<file path="src/rtl/redmule_pkg.sv">
// Shared types for the RedMulE reduction writeback path: FSM states, default beat size
// and the element format enum (numbering mirrors fpnew_pkg::fp_format_e).
package redmule_pkg;

  localparam int unsigned ARRAY_WIDTH       = 16;
  localparam int unsigned RED_WB_BEAT_ELEMS = 4;

  typedef enum logic [2:0] {
    FP32    = 3'd0,
    FP64    = 3'd1,
    FP16    = 3'd2,
    FP8     = 3'd3,
    FP16ALT = 3'd4
  } fp_format_e;

  typedef enum logic [1:0] {
    RWB_IDLE  = 2'd0,
    RWB_WAIT  = 2'd1,
    RWB_DRAIN = 2'd2,
    RWB_DONE  = 2'd3
  } red_wb_state_e;

  function automatic int unsigned fp_width(input fp_format_e fmt);
    case (fmt)
      FP32:    return 32;
      FP64:    return 64;
      FP8:     return 8;
      default: return 16;
    endcase
  endfunction

endpackage

</file>
<file path="src/rtl/redmule_red_writeback.sv">
// Buffers one reduction vector at a time and streams it out as BeatElems-wide beats.
// Optional stall counter output under REDMULE_RED_WB_PERF_EN.
module redmule_red_writeback
  import redmule_pkg::*;
#(
  parameter int unsigned Width     = ARRAY_WIDTH,
  parameter fp_format_e  FpFormat  = FP16,
  parameter int unsigned BeatElems = RED_WB_BEAT_ELEMS,
  localparam int unsigned BITW     = fp_width(FpFormat)
) (
  input  logic                      clk_i,
  input  logic                      rst_ni,
  input  logic                      clear_i,
  input  logic                      start_i,
  input  logic [15:0]               num_rows_i,
  input  logic [Width*BITW-1:0]     red_i,
  input  logic                      red_valid_i,
  output logic                      red_ready_o,
  output logic [BeatElems*BITW-1:0] beat_o,
  output logic                      beat_valid_o,
  input  logic                      beat_ready_i,
  output logic                      beat_last_o,
  output logic                      busy_o,
  output logic                      done_o
`ifdef REDMULE_RED_WB_PERF_EN
  ,
  output logic [31:0]               stall_cnt_o
`endif
);

  localparam int unsigned NumBeats = Width / BeatElems;
  localparam int unsigned KW       = (NumBeats > 1) ? $clog2(NumBeats) : 1;
  localparam int unsigned BeatW    = BeatElems * BITW;

  if ((Width % BeatElems) != 0) begin : g_bad_beat
    $error("redmule_red_writeback: Width must be a multiple of BeatElems");
  end

  red_wb_state_e           state_q, state_d;
  logic [KW-1:0]           k_q, k_d;
  logic [15:0]             row_q, row_d;
  logic [15:0]             rows_q, rows_d;
  logic [Width*BITW-1:0]   buf_q, buf_d;

  logic last_beat, last_row, beat_hs, start_acc;

  assign last_beat = (k_q == KW'(NumBeats - 1));
  assign last_row  = (row_q == rows_q - 16'd1);
  assign beat_hs   = beat_valid_o & beat_ready_i;
  assign start_acc = (state_q == RWB_IDLE) & start_i;

  assign red_ready_o  = (state_q == RWB_WAIT);
  assign beat_valid_o = (state_q == RWB_DRAIN);
  assign beat_o       = beat_valid_o ? buf_q[int'(k_q)*BeatW +: BeatW] : '0;
  assign beat_last_o  = beat_valid_o & last_beat & last_row;
  assign busy_o       = (state_q != RWB_IDLE);
  assign done_o       = (state_q == RWB_DONE);

  always_comb begin
    state_d = state_q;
    k_d     = k_q;
    row_d   = row_q;
    rows_d  = rows_q;
    buf_d   = buf_q;
    if (clear_i) begin
      state_d = RWB_IDLE;
      k_d     = '0;
      row_d   = '0;
    end else begin
      case (state_q)
        RWB_IDLE: begin
          if (start_i) begin
            rows_d  = num_rows_i;
            row_d   = '0;
            k_d     = '0;
            state_d = (num_rows_i != 16'd0) ? RWB_WAIT : RWB_DONE;
          end
        end
        RWB_WAIT: begin
          if (red_valid_i) begin
            buf_d   = red_i;
            k_d     = '0;
            state_d = RWB_DRAIN;
          end
        end
        RWB_DRAIN: begin
          if (beat_hs) begin
            if (last_beat) begin
              // Row finished: either the job is complete or fetch the next vector.
              k_d     = '0;
              row_d   = row_q + 16'd1;
              state_d = last_row ? RWB_DONE : RWB_WAIT;
            end else begin
              k_d = k_q + KW'(1);
            end
          end
        end
        RWB_DONE: state_d = RWB_IDLE;
        default:  state_d = RWB_IDLE;
      endcase
    end
  end

  always_ff @(posedge clk_i or negedge rst_ni) begin
    if (!rst_ni) begin
      state_q <= RWB_IDLE;
      k_q     <= '0;
      row_q   <= '0;
      rows_q  <= '0;
      buf_q   <= '0;
    end else begin
      state_q <= state_d;
      k_q     <= k_d;
      row_q   <= row_d;
      rows_q  <= rows_d;
      buf_q   <= buf_d;
    end
  end

`ifdef REDMULE_RED_WB_PERF_EN
  logic [31:0] stall_cnt_q;

  always_ff @(posedge clk_i or negedge rst_ni) begin
    if (!rst_ni) begin
      stall_cnt_q <= '0;
    end else if (clear_i || start_acc) begin
      stall_cnt_q <= '0;
    end else if (beat_valid_o && !beat_ready_i && (stall_cnt_q != 32'hFFFF_FFFF)) begin
      stall_cnt_q <= stall_cnt_q + 32'd1;
    end
  end

  assign stall_cnt_o = stall_cnt_q;
`endif

endmodule

</file>
<file path="config.mk">
export PLATFORM = asap7
export DESIGN_NAME = redmule_red_writeback
export DESIGN_NICKNAME = d
export VERILOG_FILES = /design/src/rtl/redmule_pkg.sv /design/src/rtl/redmule_red_writeback.sv
export SDC_FILE = /design/constraint.sdc
export NUM_CORES = 1
export LEC_CHECK = 0
export ABC_CLOCK_PERIOD_IN_PS = 459
export BUFFER_PORTS_ARGS = -buffer_cell BUFx2_ASAP7_75t_R
export CAP_MARGIN = 0
export CORE_MARGIN = 2
export CORE_UTILIZATION = 53
export CORNER = BC
export CTS_BUF_LIST = BUFx2_ASAP7_75t_R BUFx4_ASAP7_75t_R BUFx8_ASAP7_75t_R
export DETAILED_ROUTE_END_ITERATION = 7
export GPL_TIMING_DRIVEN = 0
export HOLD_SLACK_MARGIN = 3.0
export PLACE_DENSITY = 0.74
export SLEW_MARGIN = 10
export SYNTH_ARGS = -nofsm -noshare
export SYNTH_HDL_FRONTEND = slang
export SYNTH_SLANG_ARGS = --single-unit
</file>
<file path="constraint.sdc">
# times in ps, capacitances in fF
create_clock -name clk_i -period 459 [get_ports clk_i]
set_input_delay 22.95 -clock clk_i [delete_from_list [all_inputs] [get_ports clk_i]]
set_output_delay 22.95 -clock clk_i [all_outputs]
set_load 2 [all_outputs]
</file>
==> results.txt, run 1 <==
status -> finished, violations left
failing checks -> hold timing
PwrDens -> 15400 nW/um^2
initial DRC count -> 654
Max Slew Vio Count -> 0
final hold violations -> 2
number of global-route vias before repair -> 18700
global-route wire length before repair -> 10200 um
largest net degree at the start of global routing -> 120
via count -> 24100
Critical Path Start Type -> flip-flop
clock latency on the worst-skew pair -> 73 ps
final setup violation count -> 0
total track usage -> 0.131
Area growth, synth to finish -> 57.8%
fmax -> 2950 MHz
I/O Pins -> 347
Critical Path RT -> 436 ps
Netlist Area Pre-Place -> 224 um^2
max_slew headroom -> 0.228
post-synthesis sequential area ratio -> 0.494
min-delay worst type -> in2reg
WP data arrival -> 316 ps
die area -> 603 um^2
GP Congestion -> 0.596
setup TNS -> 0 ps
row count -> 75
top-area cell type share of the netlist area -> 0.494
cts bufs inserted -> 37
root buffer cell -> BUFx4
fin crit period -> 339 ps
Reg clk slew, reported paths -> 11 ps
Port Buffers -> 346
Leak -> 182 nW
Max FO, Critical Path -> 10
ANT cells -> 0
Clock Skew -> 3.86 ps
cell count after synthesis -> 1575
Hold Worst Slack -> -0.103 ps
register bit total from synthesis -> 292
Die H -> 24.6 um
most frequent cells in the layout -> BUFx2, DFFASRHQNx1, TIEHIx1
RSZ-0062 raised after global routing -> no
CTS sink cnt -> 292
Syn Area/Cell -> 0.142 um^2
Yosys cell types -> 32
core box area -> 414 um^2
wire per inst -> 2.43 um
Die Width -> 24.6 um
DP HPWL -> 4750 um
Period Utilization, post-route -> 0.738
Remaining DRCs -> 0
Max VDD drop -> 6680 uV
H-tree depth -> 2
max cap viols -> 0
ANT nets after route -> 0
Starting Density -> 0.540
reg2reg setup slack -> 201 ps
vias per cell -> 6.90
actual slew at the worst max-slew pin -> 247 ps
CTS tree -> built
ratio of cells with drive above 1 in the final layout -> 0.549
grt ovf -> 0
Setup crit end kind -> output pin
synth top area cells -> DFFASRHQNx1, AO21x1, NOR2x1
commonest non-fill, non-tap cell in the layout -> BUFx2
drt total wl -> 8490 um
post-CTS setup buffer count -> 0
Synth Warn # -> 1
Crit Path Class -> reg2out
post_cts resized -> 0
CTS Buffer Depth -> 3
DRT Pass-1 Iters -> 4
nets -> 3600
Yosys top cell by area -> DFFASRHQNx1
==> per-layer routing <==
metal  wire length (um)  part of all wire  GRT usage  up-vias
M7                    0                 0          0        -
M6                    1           0.00012          0        4
M5                  616             0.073     0.0439        6
M4                 1300              0.15     0.0477      462
M3                 4290              0.51      0.269     2727
M2                 2290              0.27      0.281    12500
M1                    -                 -          -     8417
==> Yosys cell counts <==
master / instances
AO32x1: 1
OAI22x1: 1
OR4x1: 8
AOI21x1: 2
AO22x1: 1
OAI21x1: 10
AOI221x1: 1
BUFx3: 3
AND2x2: 10
OR5x1: 5
DFFASRHQNx1: 292
XOR2x2: 14
NAND2x1: 144
TIEHIx1: 1
BUFx6f: 1
BUFx2: 112
AND3x1: 17
AOI22x1: 1
AND2x4: 1
XNOR2x2: 16
AND4x1: 6
OA211x2: 129
OR2x2: 4
INVx1: 143
AO221x1: 4
OR3x1: 17
NOR3x1: 1
NAND3x1: 6
OA21x2: 67
AO21x1: 279
AND5x1: 2
NOR2x1: 276
==> logic make-up (layout without fill, tap and decap cells) <==
logic type | Yosys count | after routing | share of synthesized area
AND/OR/NAND/NOR | 497 | 497 | 0.199
AO/OA/AOI/OAI | 496 | 496 | 0.219
flip-flops | 292 | 292 | 0.494
buffers and inverters | 259 | 1737 | 0.0662
XOR/XNOR | 30 | 30 | 0.0215
other | 1 | 292 | 0.000195
==> worst max-delay path: stages (launching register included) <==
cell,delay [ps]
DFFASRHQNx1,56
AND4x1,37
BUFx3,25
AND3x1,21
XNOR2x2,26
OR4x1,24
OR3x1,23
NOR3x1,12
BUFx2,17
==> path summary, 6_finish.rpt <==
kind	endpoint	startpoint	cells past startpoint
worst min-delay path	buf_q[214]	red_i[214]	5
worst max-delay path	beat_last_o	rows_q[0]	8
worst min register to register	row_q[3]	row_q[3]	2
min in group asynchronous	buf_q[110]	rst_ni	6
worst max register to register	buf_q[81]	state_q[0]	9
max in group asynchronous	buf_q[12]	rst_ni	6
==> final cells by class <==
type,count,area (um^2)
plain buffers,116,8.57
clock buffers,59,8.22
clock inverters,2,0.160
fillers,1513,61.1
inverters,143,6.25
multi-input cells,1023,98.3
flip-flops and latches,292,111
well taps,150,4.37
tie cells,292,12.8
repair buffers,1417,104
==> where the power goes <==
part           switching, mW  internal, mW  leakage, nW
sequential             0.421          1.60         33.5
clock                  0.358         0.437         6.87
combinational           1.09          1.55          141
total                   1.87          3.58          182
==> what timing repair did <==
action	CTS	global route
hold buffers	486	583
setup endpoints to repair	0	0
hold endpoints to repair	400	400
==> registers in the layout (all words and copies together) (netlist names) <==
signal and cells:
buf_q 256, row_q 16, state_q 2, k_q 2, rows_q 16
==> per-stage QoR <==
stage          cell area [um^2]  utilization  cells  total power, mW  setup slack (ps)
2_1_floorplan               237            -   1866             3.54               223
3_3_place_gp                266        0.642   2362             3.85              51.9
3_5_place_dp                267        0.644   2364             3.86               197
4_1_cts                     311        0.750   2911             5.01               117
5_1_grt                     353        0.853   3494             5.59               104
6_report                    353        0.853   3494             5.46               120
No activity file was read; power rests on OpenSTA's default activity.
==> inputs of run 2 (changes only) <==
--- a/config.mk
+++ b/config.mk
@@ -5,7 +5,7 @@
 export SDC_FILE = /design/constraint.sdc
 export NUM_CORES = 1
 export LEC_CHECK = 0
-export ABC_CLOCK_PERIOD_IN_PS = 459
+export ABC_CLOCK_PERIOD_IN_PS = 320
 export BUFFER_PORTS_ARGS = -buffer_cell BUFx2_ASAP7_75t_R
 export CAP_MARGIN = 0
 export CORE_MARGIN = 2
==> constraint.sdc (replaced) <==
# times in ps, capacitances in fF
create_clock -name clk_i -period 320 [get_ports clk_i]
set_input_delay 16 -clock clk_i [delete_from_list [all_inputs] [get_ports clk_i]]
set_output_delay 16 -clock clk_i [all_outputs]
set_load 2 [all_outputs]
==> results.txt, run 2 (synthesized netlist as in run 1, its figures left out) <==
ANT cells -> 0 (unchanged)
DP HPWL -> 4750 um (unchanged)
Net Switching -> 2.72 mW (+45%)
core box area -> 414 um^2 (unchanged)
Largest Register -> buf_q
ratio of cells with drive above 1 in the final layout -> 0.551 (+0.00208)
Clock Skew -> 2.70 ps (-1.17 ps)
die area -> 603 um^2 (unchanged)
root buffer cell -> BUFx4
Largest regs -> buf_q x256, row_q x16, rows_q x16
WP data arrival -> 298 ps (-18 ps)
fin crit period -> 314 ps
largest net degree at the start of global routing -> 120 (unchanged)
Hold Worst Slack -> -11.5 ps (-11.4 ps)
Starting Density -> 0.540 (unchanged)
total track usage -> 0.131 (+0.000334)
Reg clk slew, reported paths -> 16 ps (+4 ps)
number of global-route vias before repair -> 18700 (+0.20%)
min-delay worst type -> in2reg
drt total wl -> 8610 um (+1.3%)
I/O Pins -> 347 (unchanged)
Crit Path Class -> reg2out
CTS Buffer Depth -> 3 (unchanged)
initial DRC count -> 750 (+15%)
Setup crit end kind -> output pin
RSZ-0062 raised after global routing -> yes
fmax -> 3180 MHz
failing checks -> hold timing
global-route wire length before repair -> 10300 um (+0.25%)
max_slew headroom -> 0.199 (-0.0283)
via count -> 24300 (+0.93%)
cts bufs inserted -> 37 (unchanged)
ANT nets after route -> 0 (unchanged)
clock power share -> 0.146 (about the same)
Critical Path Start Type -> flip-flop
wire per inst -> 2.46 um (+1.0%)
Max Slew Vio Count -> 0 (unchanged)
CTS sink cnt -> 292 (unchanged)
status -> finished, violations left
total power draw -> 7.88 mW (+44%)
nets -> 3611 (+0.31%)
H-tree depth -> 2 (unchanged)
Fillers -> 1496 (-1.1%)
final setup violation count -> 0 (unchanged)
Port Buffers -> 346 (unchanged)
Period Utilization, post-route -> 0.982
DRT Pass-1 Iters -> 4 (unchanged)
worst slack, placed -> 64.9 ps (-132 ps)
Max VDD drop -> 8300 uV (+24%)
setup slack after layout -> 5.88 ps (-114 ps)
Int Power -> 5.16 mW (+44%)
actual slew at the worst max-slew pin -> 256 ps (+9.07 ps)
Leak -> 183 nW (+0.48%)
Comb pwr share -> 0.488 (+0.003)
sequential share of power -> 0.366 (-0.004)
Die Width -> 24.6 um (unchanged)
max cap viols -> 0 (unchanged)
grt ovf -> 0 (unchanged)
placed cell area -> 267 um^2 (unchanged)
Die H -> 24.6 um (unchanged)
Critical Path RT -> 304 ps (-132 ps)
FF-to-FF path depth -> 9 (unchanged)
final hold violations -> 152 (+150)
max FFs per register -> 256 (unchanged)
vias per cell -> 6.95 (+0.61%)
PwrDens -> 22200 nW/um^2 (+44%)
Remaining DRCs -> 0 (unchanged)
clock latency on the worst-skew pair -> 74 ps (about the same)
Max FO, Critical Path -> 10 (unchanged)
Design Area, Final -> 354 um^2 (+0.28%)
CTS tree -> built
most frequent cells in the layout -> BUFx2, DFFASRHQNx1, TIEHIx1
Sw Ratio -> 0.345 (+0.00148)
row count -> 75 (unchanged)
GP Congestion -> 0.596 (unchanged)
commonest non-fill, non-tap cell in the layout -> BUFx2
Hold Path Depth -> 5 (unchanged)
Area growth, synth to finish -> 58.3%
run 2: final cells by class:
type / count / area (um^2) / share of cell area
tie: 292 / 12.8 / 0.0360
timing repair buffer: 1428 / 105 / 0.296
inverter: 143 / 6.25 / 0.0177
clock inverter: 2 / 0.160 / 0.000453
sequential: 292 / 111 / 0.312
clock buffer: 59 / 8.22 / 0.0232
tap: 150 / 4.37 / 0.0123
multi-input combinational: 1023 / 98.3 / 0.277
buffer: 116 / 8.65 / 0.0244
run 2: final timing paths:
| path | from | endpoint | slack, ps |
|---|---|---|---|
| min | red_i[219] | buf_q[219] | -11 |
| max in group asynchronous | rst_ni | rows_q[0] | 216 |
| max | state_q[0] | beat_o[41] | 6 |
| min reg2reg | row_q[3] | row_q[3] | 55 |
| max reg2reg | state_q[0] | buf_q[210] | 59 |
| min in group asynchronous | rst_ni | buf_q[238] | 17 |
run 2: layer usage:
metal  up-vias  GRT usage  routed length [um]
M7           -          0                   0
M5           4     0.0434                 579
M3        2911      0.270                4370
M6           2          0                   0
M2       12500      0.282                2300
M1        8439          -                   -
M4         472     0.0478                1360
run 2: power groups by stage:
| stage | Sequential [mW] | Clock [mW] | Combinational [mW] |
|---|---|---|---|
| after floorplan | 2.82 | 0 | 2.26 |
| after global placement | 2.89 | 0 | 2.63 |
| after detailed placement | 2.87 | 0 | 2.66 |
| after CTS | 2.84 | 1.13 | 3.23 |
| after global routing | 2.91 | 1.18 | 3.96 |
| final | 2.89 | 1.15 | 3.84 |
run 2: through the flow:
| stage | std cells | setup TNS (ps) | hold WS, ps | utilization |
|---|---|---|---|---|
| after floorplan | 1866 | 0 | -0.903 | - |
| after global routing | 3505 | -14.9 | -14.4 | 0.855 |
| final | 3505 | 0 | -11.5 | 0.855 |
| after global placement | 2362 | -16356 | 30.8 | 0.642 |
| after detailed placement | 2364 | 0 | 31.0 | 0.644 |
| after CTS | 2918 | 0 | -47.3 | 0.751 |
run 2: timing repair:
action,CTS,global route
gates resized for setup,0,4
setup buffers,4,1
hold buffers,489,586
hold endpoints to repair,409,405
endpoints found under the setup margin,1,50
run 2: critical path: stages, from the launching register on:
cell and delay, ps:
DFFASRHQNx1 51, BUFx2 32, NAND2x1 22, INVx1 13, BUFx2 29, BUFx2 32, OA21x2 20, BUFx2 16
==> inputs of run 3 (changes only) <==
--- a/config.mk
+++ b/config.mk
@@ -15,7 +15,7 @@
 export DETAILED_ROUTE_END_ITERATION = 7
 export GPL_TIMING_DRIVEN = 0
 export HOLD_SLACK_MARGIN = 3.0
-export PLACE_DENSITY = 0.74
+export PLACE_DENSITY = 0.78
 export SLEW_MARGIN = 10
 export SYNTH_ARGS = -nofsm -noshare
 export SYNTH_HDL_FRONTEND = slang
==> results.txt, run 3 (synthesized netlist as in run 1, its figures left out) <==
final hold violations -> 152 (unchanged)
sequential share of power -> 0.366 (about the same)
Die Width -> 24.6 um (unchanged)
core box area -> 414 um^2 (unchanged)
final design utilization -> 0.855 (about the same)
Critical Path Start Type -> flip-flop
Largest regs -> buf_q x256, row_q x16, rows_q x16
via count -> 24900 (+2.5%)
H-tree depth -> 2 (unchanged)
Design Area, Final -> 354 um^2 (about the same)
cts bufs inserted -> 36 (-2.7%)
fin crit period -> 313 ps (-0.930 ps)
DP HPWL -> 4720 um (-0.73%)
failing checks -> hold timing, slew limit
Crit Path Class -> reg2out
Critical Path RT -> 304 ps (about the same)
status -> finished, violations left
Reg clk slew, reported paths -> 13 ps (-3 ps)
clock power share -> 0.143 (-0.003)
Hold Worst Slack -> -11.0 ps (+0.417 ps)
I/O Pins -> 347 (unchanged)
Period Utilization, post-route -> 0.979 (-0.00291)
DRT Pass-1 Iters -> 5 (+1)
fmax -> 3190 MHz (+0.30%)
Die H -> 24.6 um (unchanged)
ratio of cells with drive above 1 in the final layout -> 0.551 (about the same)
Net Switching -> 2.78 mW (+2.3%)
Area growth, synth to finish -> 58.3% (about the same)
PwrDens -> 22300 nW/um^2 (+0.52%)
Starting Density -> 0.540 (unchanged)
Final Instance Count excl. Fillers -> 3507 (+0.057%)
CTS sink cnt -> 292 (unchanged)
worst slack, placed -> 64.1 ps (-0.797 ps)
row count -> 75 (unchanged)
grt ovf -> 0 (unchanged)
Max Slew Vio Count -> 66 (+66)
initial DRC count -> 649 (-13%)
max_slew headroom -> -0.227 (-0.426)
min-delay worst type -> in2reg
max cap viols -> 0 (unchanged)
Remaining DRCs -> 0 (unchanged)
max FFs per register -> 256 (unchanged)
reg2reg setup slack -> 58 ps (about the same)
final setup violation count -> 0 (unchanged)
Comb pwr share -> 0.491 (+0.003)
total track usage -> 0.133 (+0.00197)
wire per inst -> 2.53 um (+3.1%)
setup TNS -> 0 ps (unchanged)
clock latency on the worst-skew pair -> 75 ps (about the same)
Fillers -> 1366 (-8.7%)
placed cell area -> 267 um^2 (about the same)
Max FO, Critical Path -> 10 (unchanged)
Port Buffers -> 346 (unchanged)
Largest Register -> buf_q
drt total wl -> 8880 um (+3.2%)
die area -> 603 um^2 (unchanged)
post-placement cell count -> 2364 (unchanged)
CTS tree -> built
vias per cell -> 7.11 (+2.4%)
total power draw -> 7.92 mW (+0.56%)
global-route wire length before repair -> 10400 um (+1.4%)
actual slew at the worst max-slew pin -> 393 ps (+136 ps)
nets -> 3612 (+0.028%)
Int Power -> 5.14 mW (-0.36%)
setup slack after layout -> 6.81 ps (+0.930 ps)
commonest non-fill, non-tap cell in the layout -> BUFx2
Leak -> 183 nW (about the same)
ANT cells -> 0 (unchanged)
Clock Skew -> 4.86 ps (+2.16 ps)
WP data arrival -> 297 ps (about the same)
Max VDD drop -> 9710 uV (+17%)
most frequent cells in the layout -> BUFx2, DFFASRHQNx1, TIEHIx1
GP Congestion -> 0.589 (-1.1%)
CTS Buffer Depth -> 3 (unchanged)
Setup crit end kind -> output pin
Sw Ratio -> 0.351 (+0.00596)
ANT nets after route -> 0 (unchanged)
root buffer cell -> BUFx4
largest net degree at the start of global routing -> 115 (-4.2%)
number of global-route vias before repair -> 18900 (+0.82%)
[run 3: cell count changes in the layout (fill, tap and decap cells not counted)]
cell	delta
INVx3	+2
BUFx3	+3
BUFx2	-6
BUFx24	+1
BUFx16f	-1
INVx2	+4
BUFx8	-1
[run 3: critical path, stage by stage, from the launching register on]
cell         delay [ps]
DFFASRHQNx1          44
AND4x2               31
BUFx6f               18
AND3x1               20
XNOR2x2              27
OR4x1                26
OR3x1                24
NOR3x1               12
BUFx2                18
[run 3: power groups by stage]
stage | combinational [mW] | sequential [mW] | clock [mW]
floorplan | 2.26 | 2.82 | 0
global placement | 2.63 | 2.89 | 0
detailed placement | 2.66 | 2.88 | 0
CTS | 3.23 | 2.84 | 1.11
global route | 3.99 | 2.92 | 1.17
finish | 3.89 | 2.90 | 1.13
[run 3: cell type report]
| type | count | area [um^2] | share of cell area |
|---|---|---|---|
| plain buffers | 116 | 8.66 | 0.0244 |
| clock inverters | 8 | 0.539 | 0.00152 |
| repair buffers | 1430 | 105 | 0.297 |
| inverters | 143 | 6.25 | 0.0176 |
| clock buffers | 53 | 7.68 | 0.0217 |
| tie cells | 292 | 12.8 | 0.0360 |
| multi-input cells | 1023 | 98.3 | 0.277 |
| flip-flops and latches | 292 | 111 | 0.312 |
| well taps | 150 | 4.37 | 0.0123 |
[run 3: worst paths after layout]
| kind | start | endpoint | cells after the start |
|---|---|---|---|
| setup / recovery | rows_q[3] | beat_last_o | 8 |
| hold / removal | red_i[57] | buf_q[57] | 5 |
| setup reg to reg | state_q[0] | buf_q[76] | 9 |
| hold reg to reg | row_q[3] | row_q[3] | 2 |
| max in group asynchronous | rst_ni | buf_q[196] | 6 |
| min in group asynchronous | rst_ni | buf_q[212] | 6 |
[run 3: repair_timing]
item                       CTS  global route
setup buffers                4             3
pin swaps                    0             3
hold buffers               489           586
hold endpoints to repair   391           374
setup endpoints to repair    1            50
resized for setup            2             3
[run 3: layer usage]
metal  global-route usage  up-vias  wire length, um
M2                  0.282    12800             2320
M7               0.000552        -               11
M1                      -     8442                -
M5                 0.0454        8              575
M4                 0.0488      533             1440
M6                      0        6                2
M3                  0.276     3172             4540
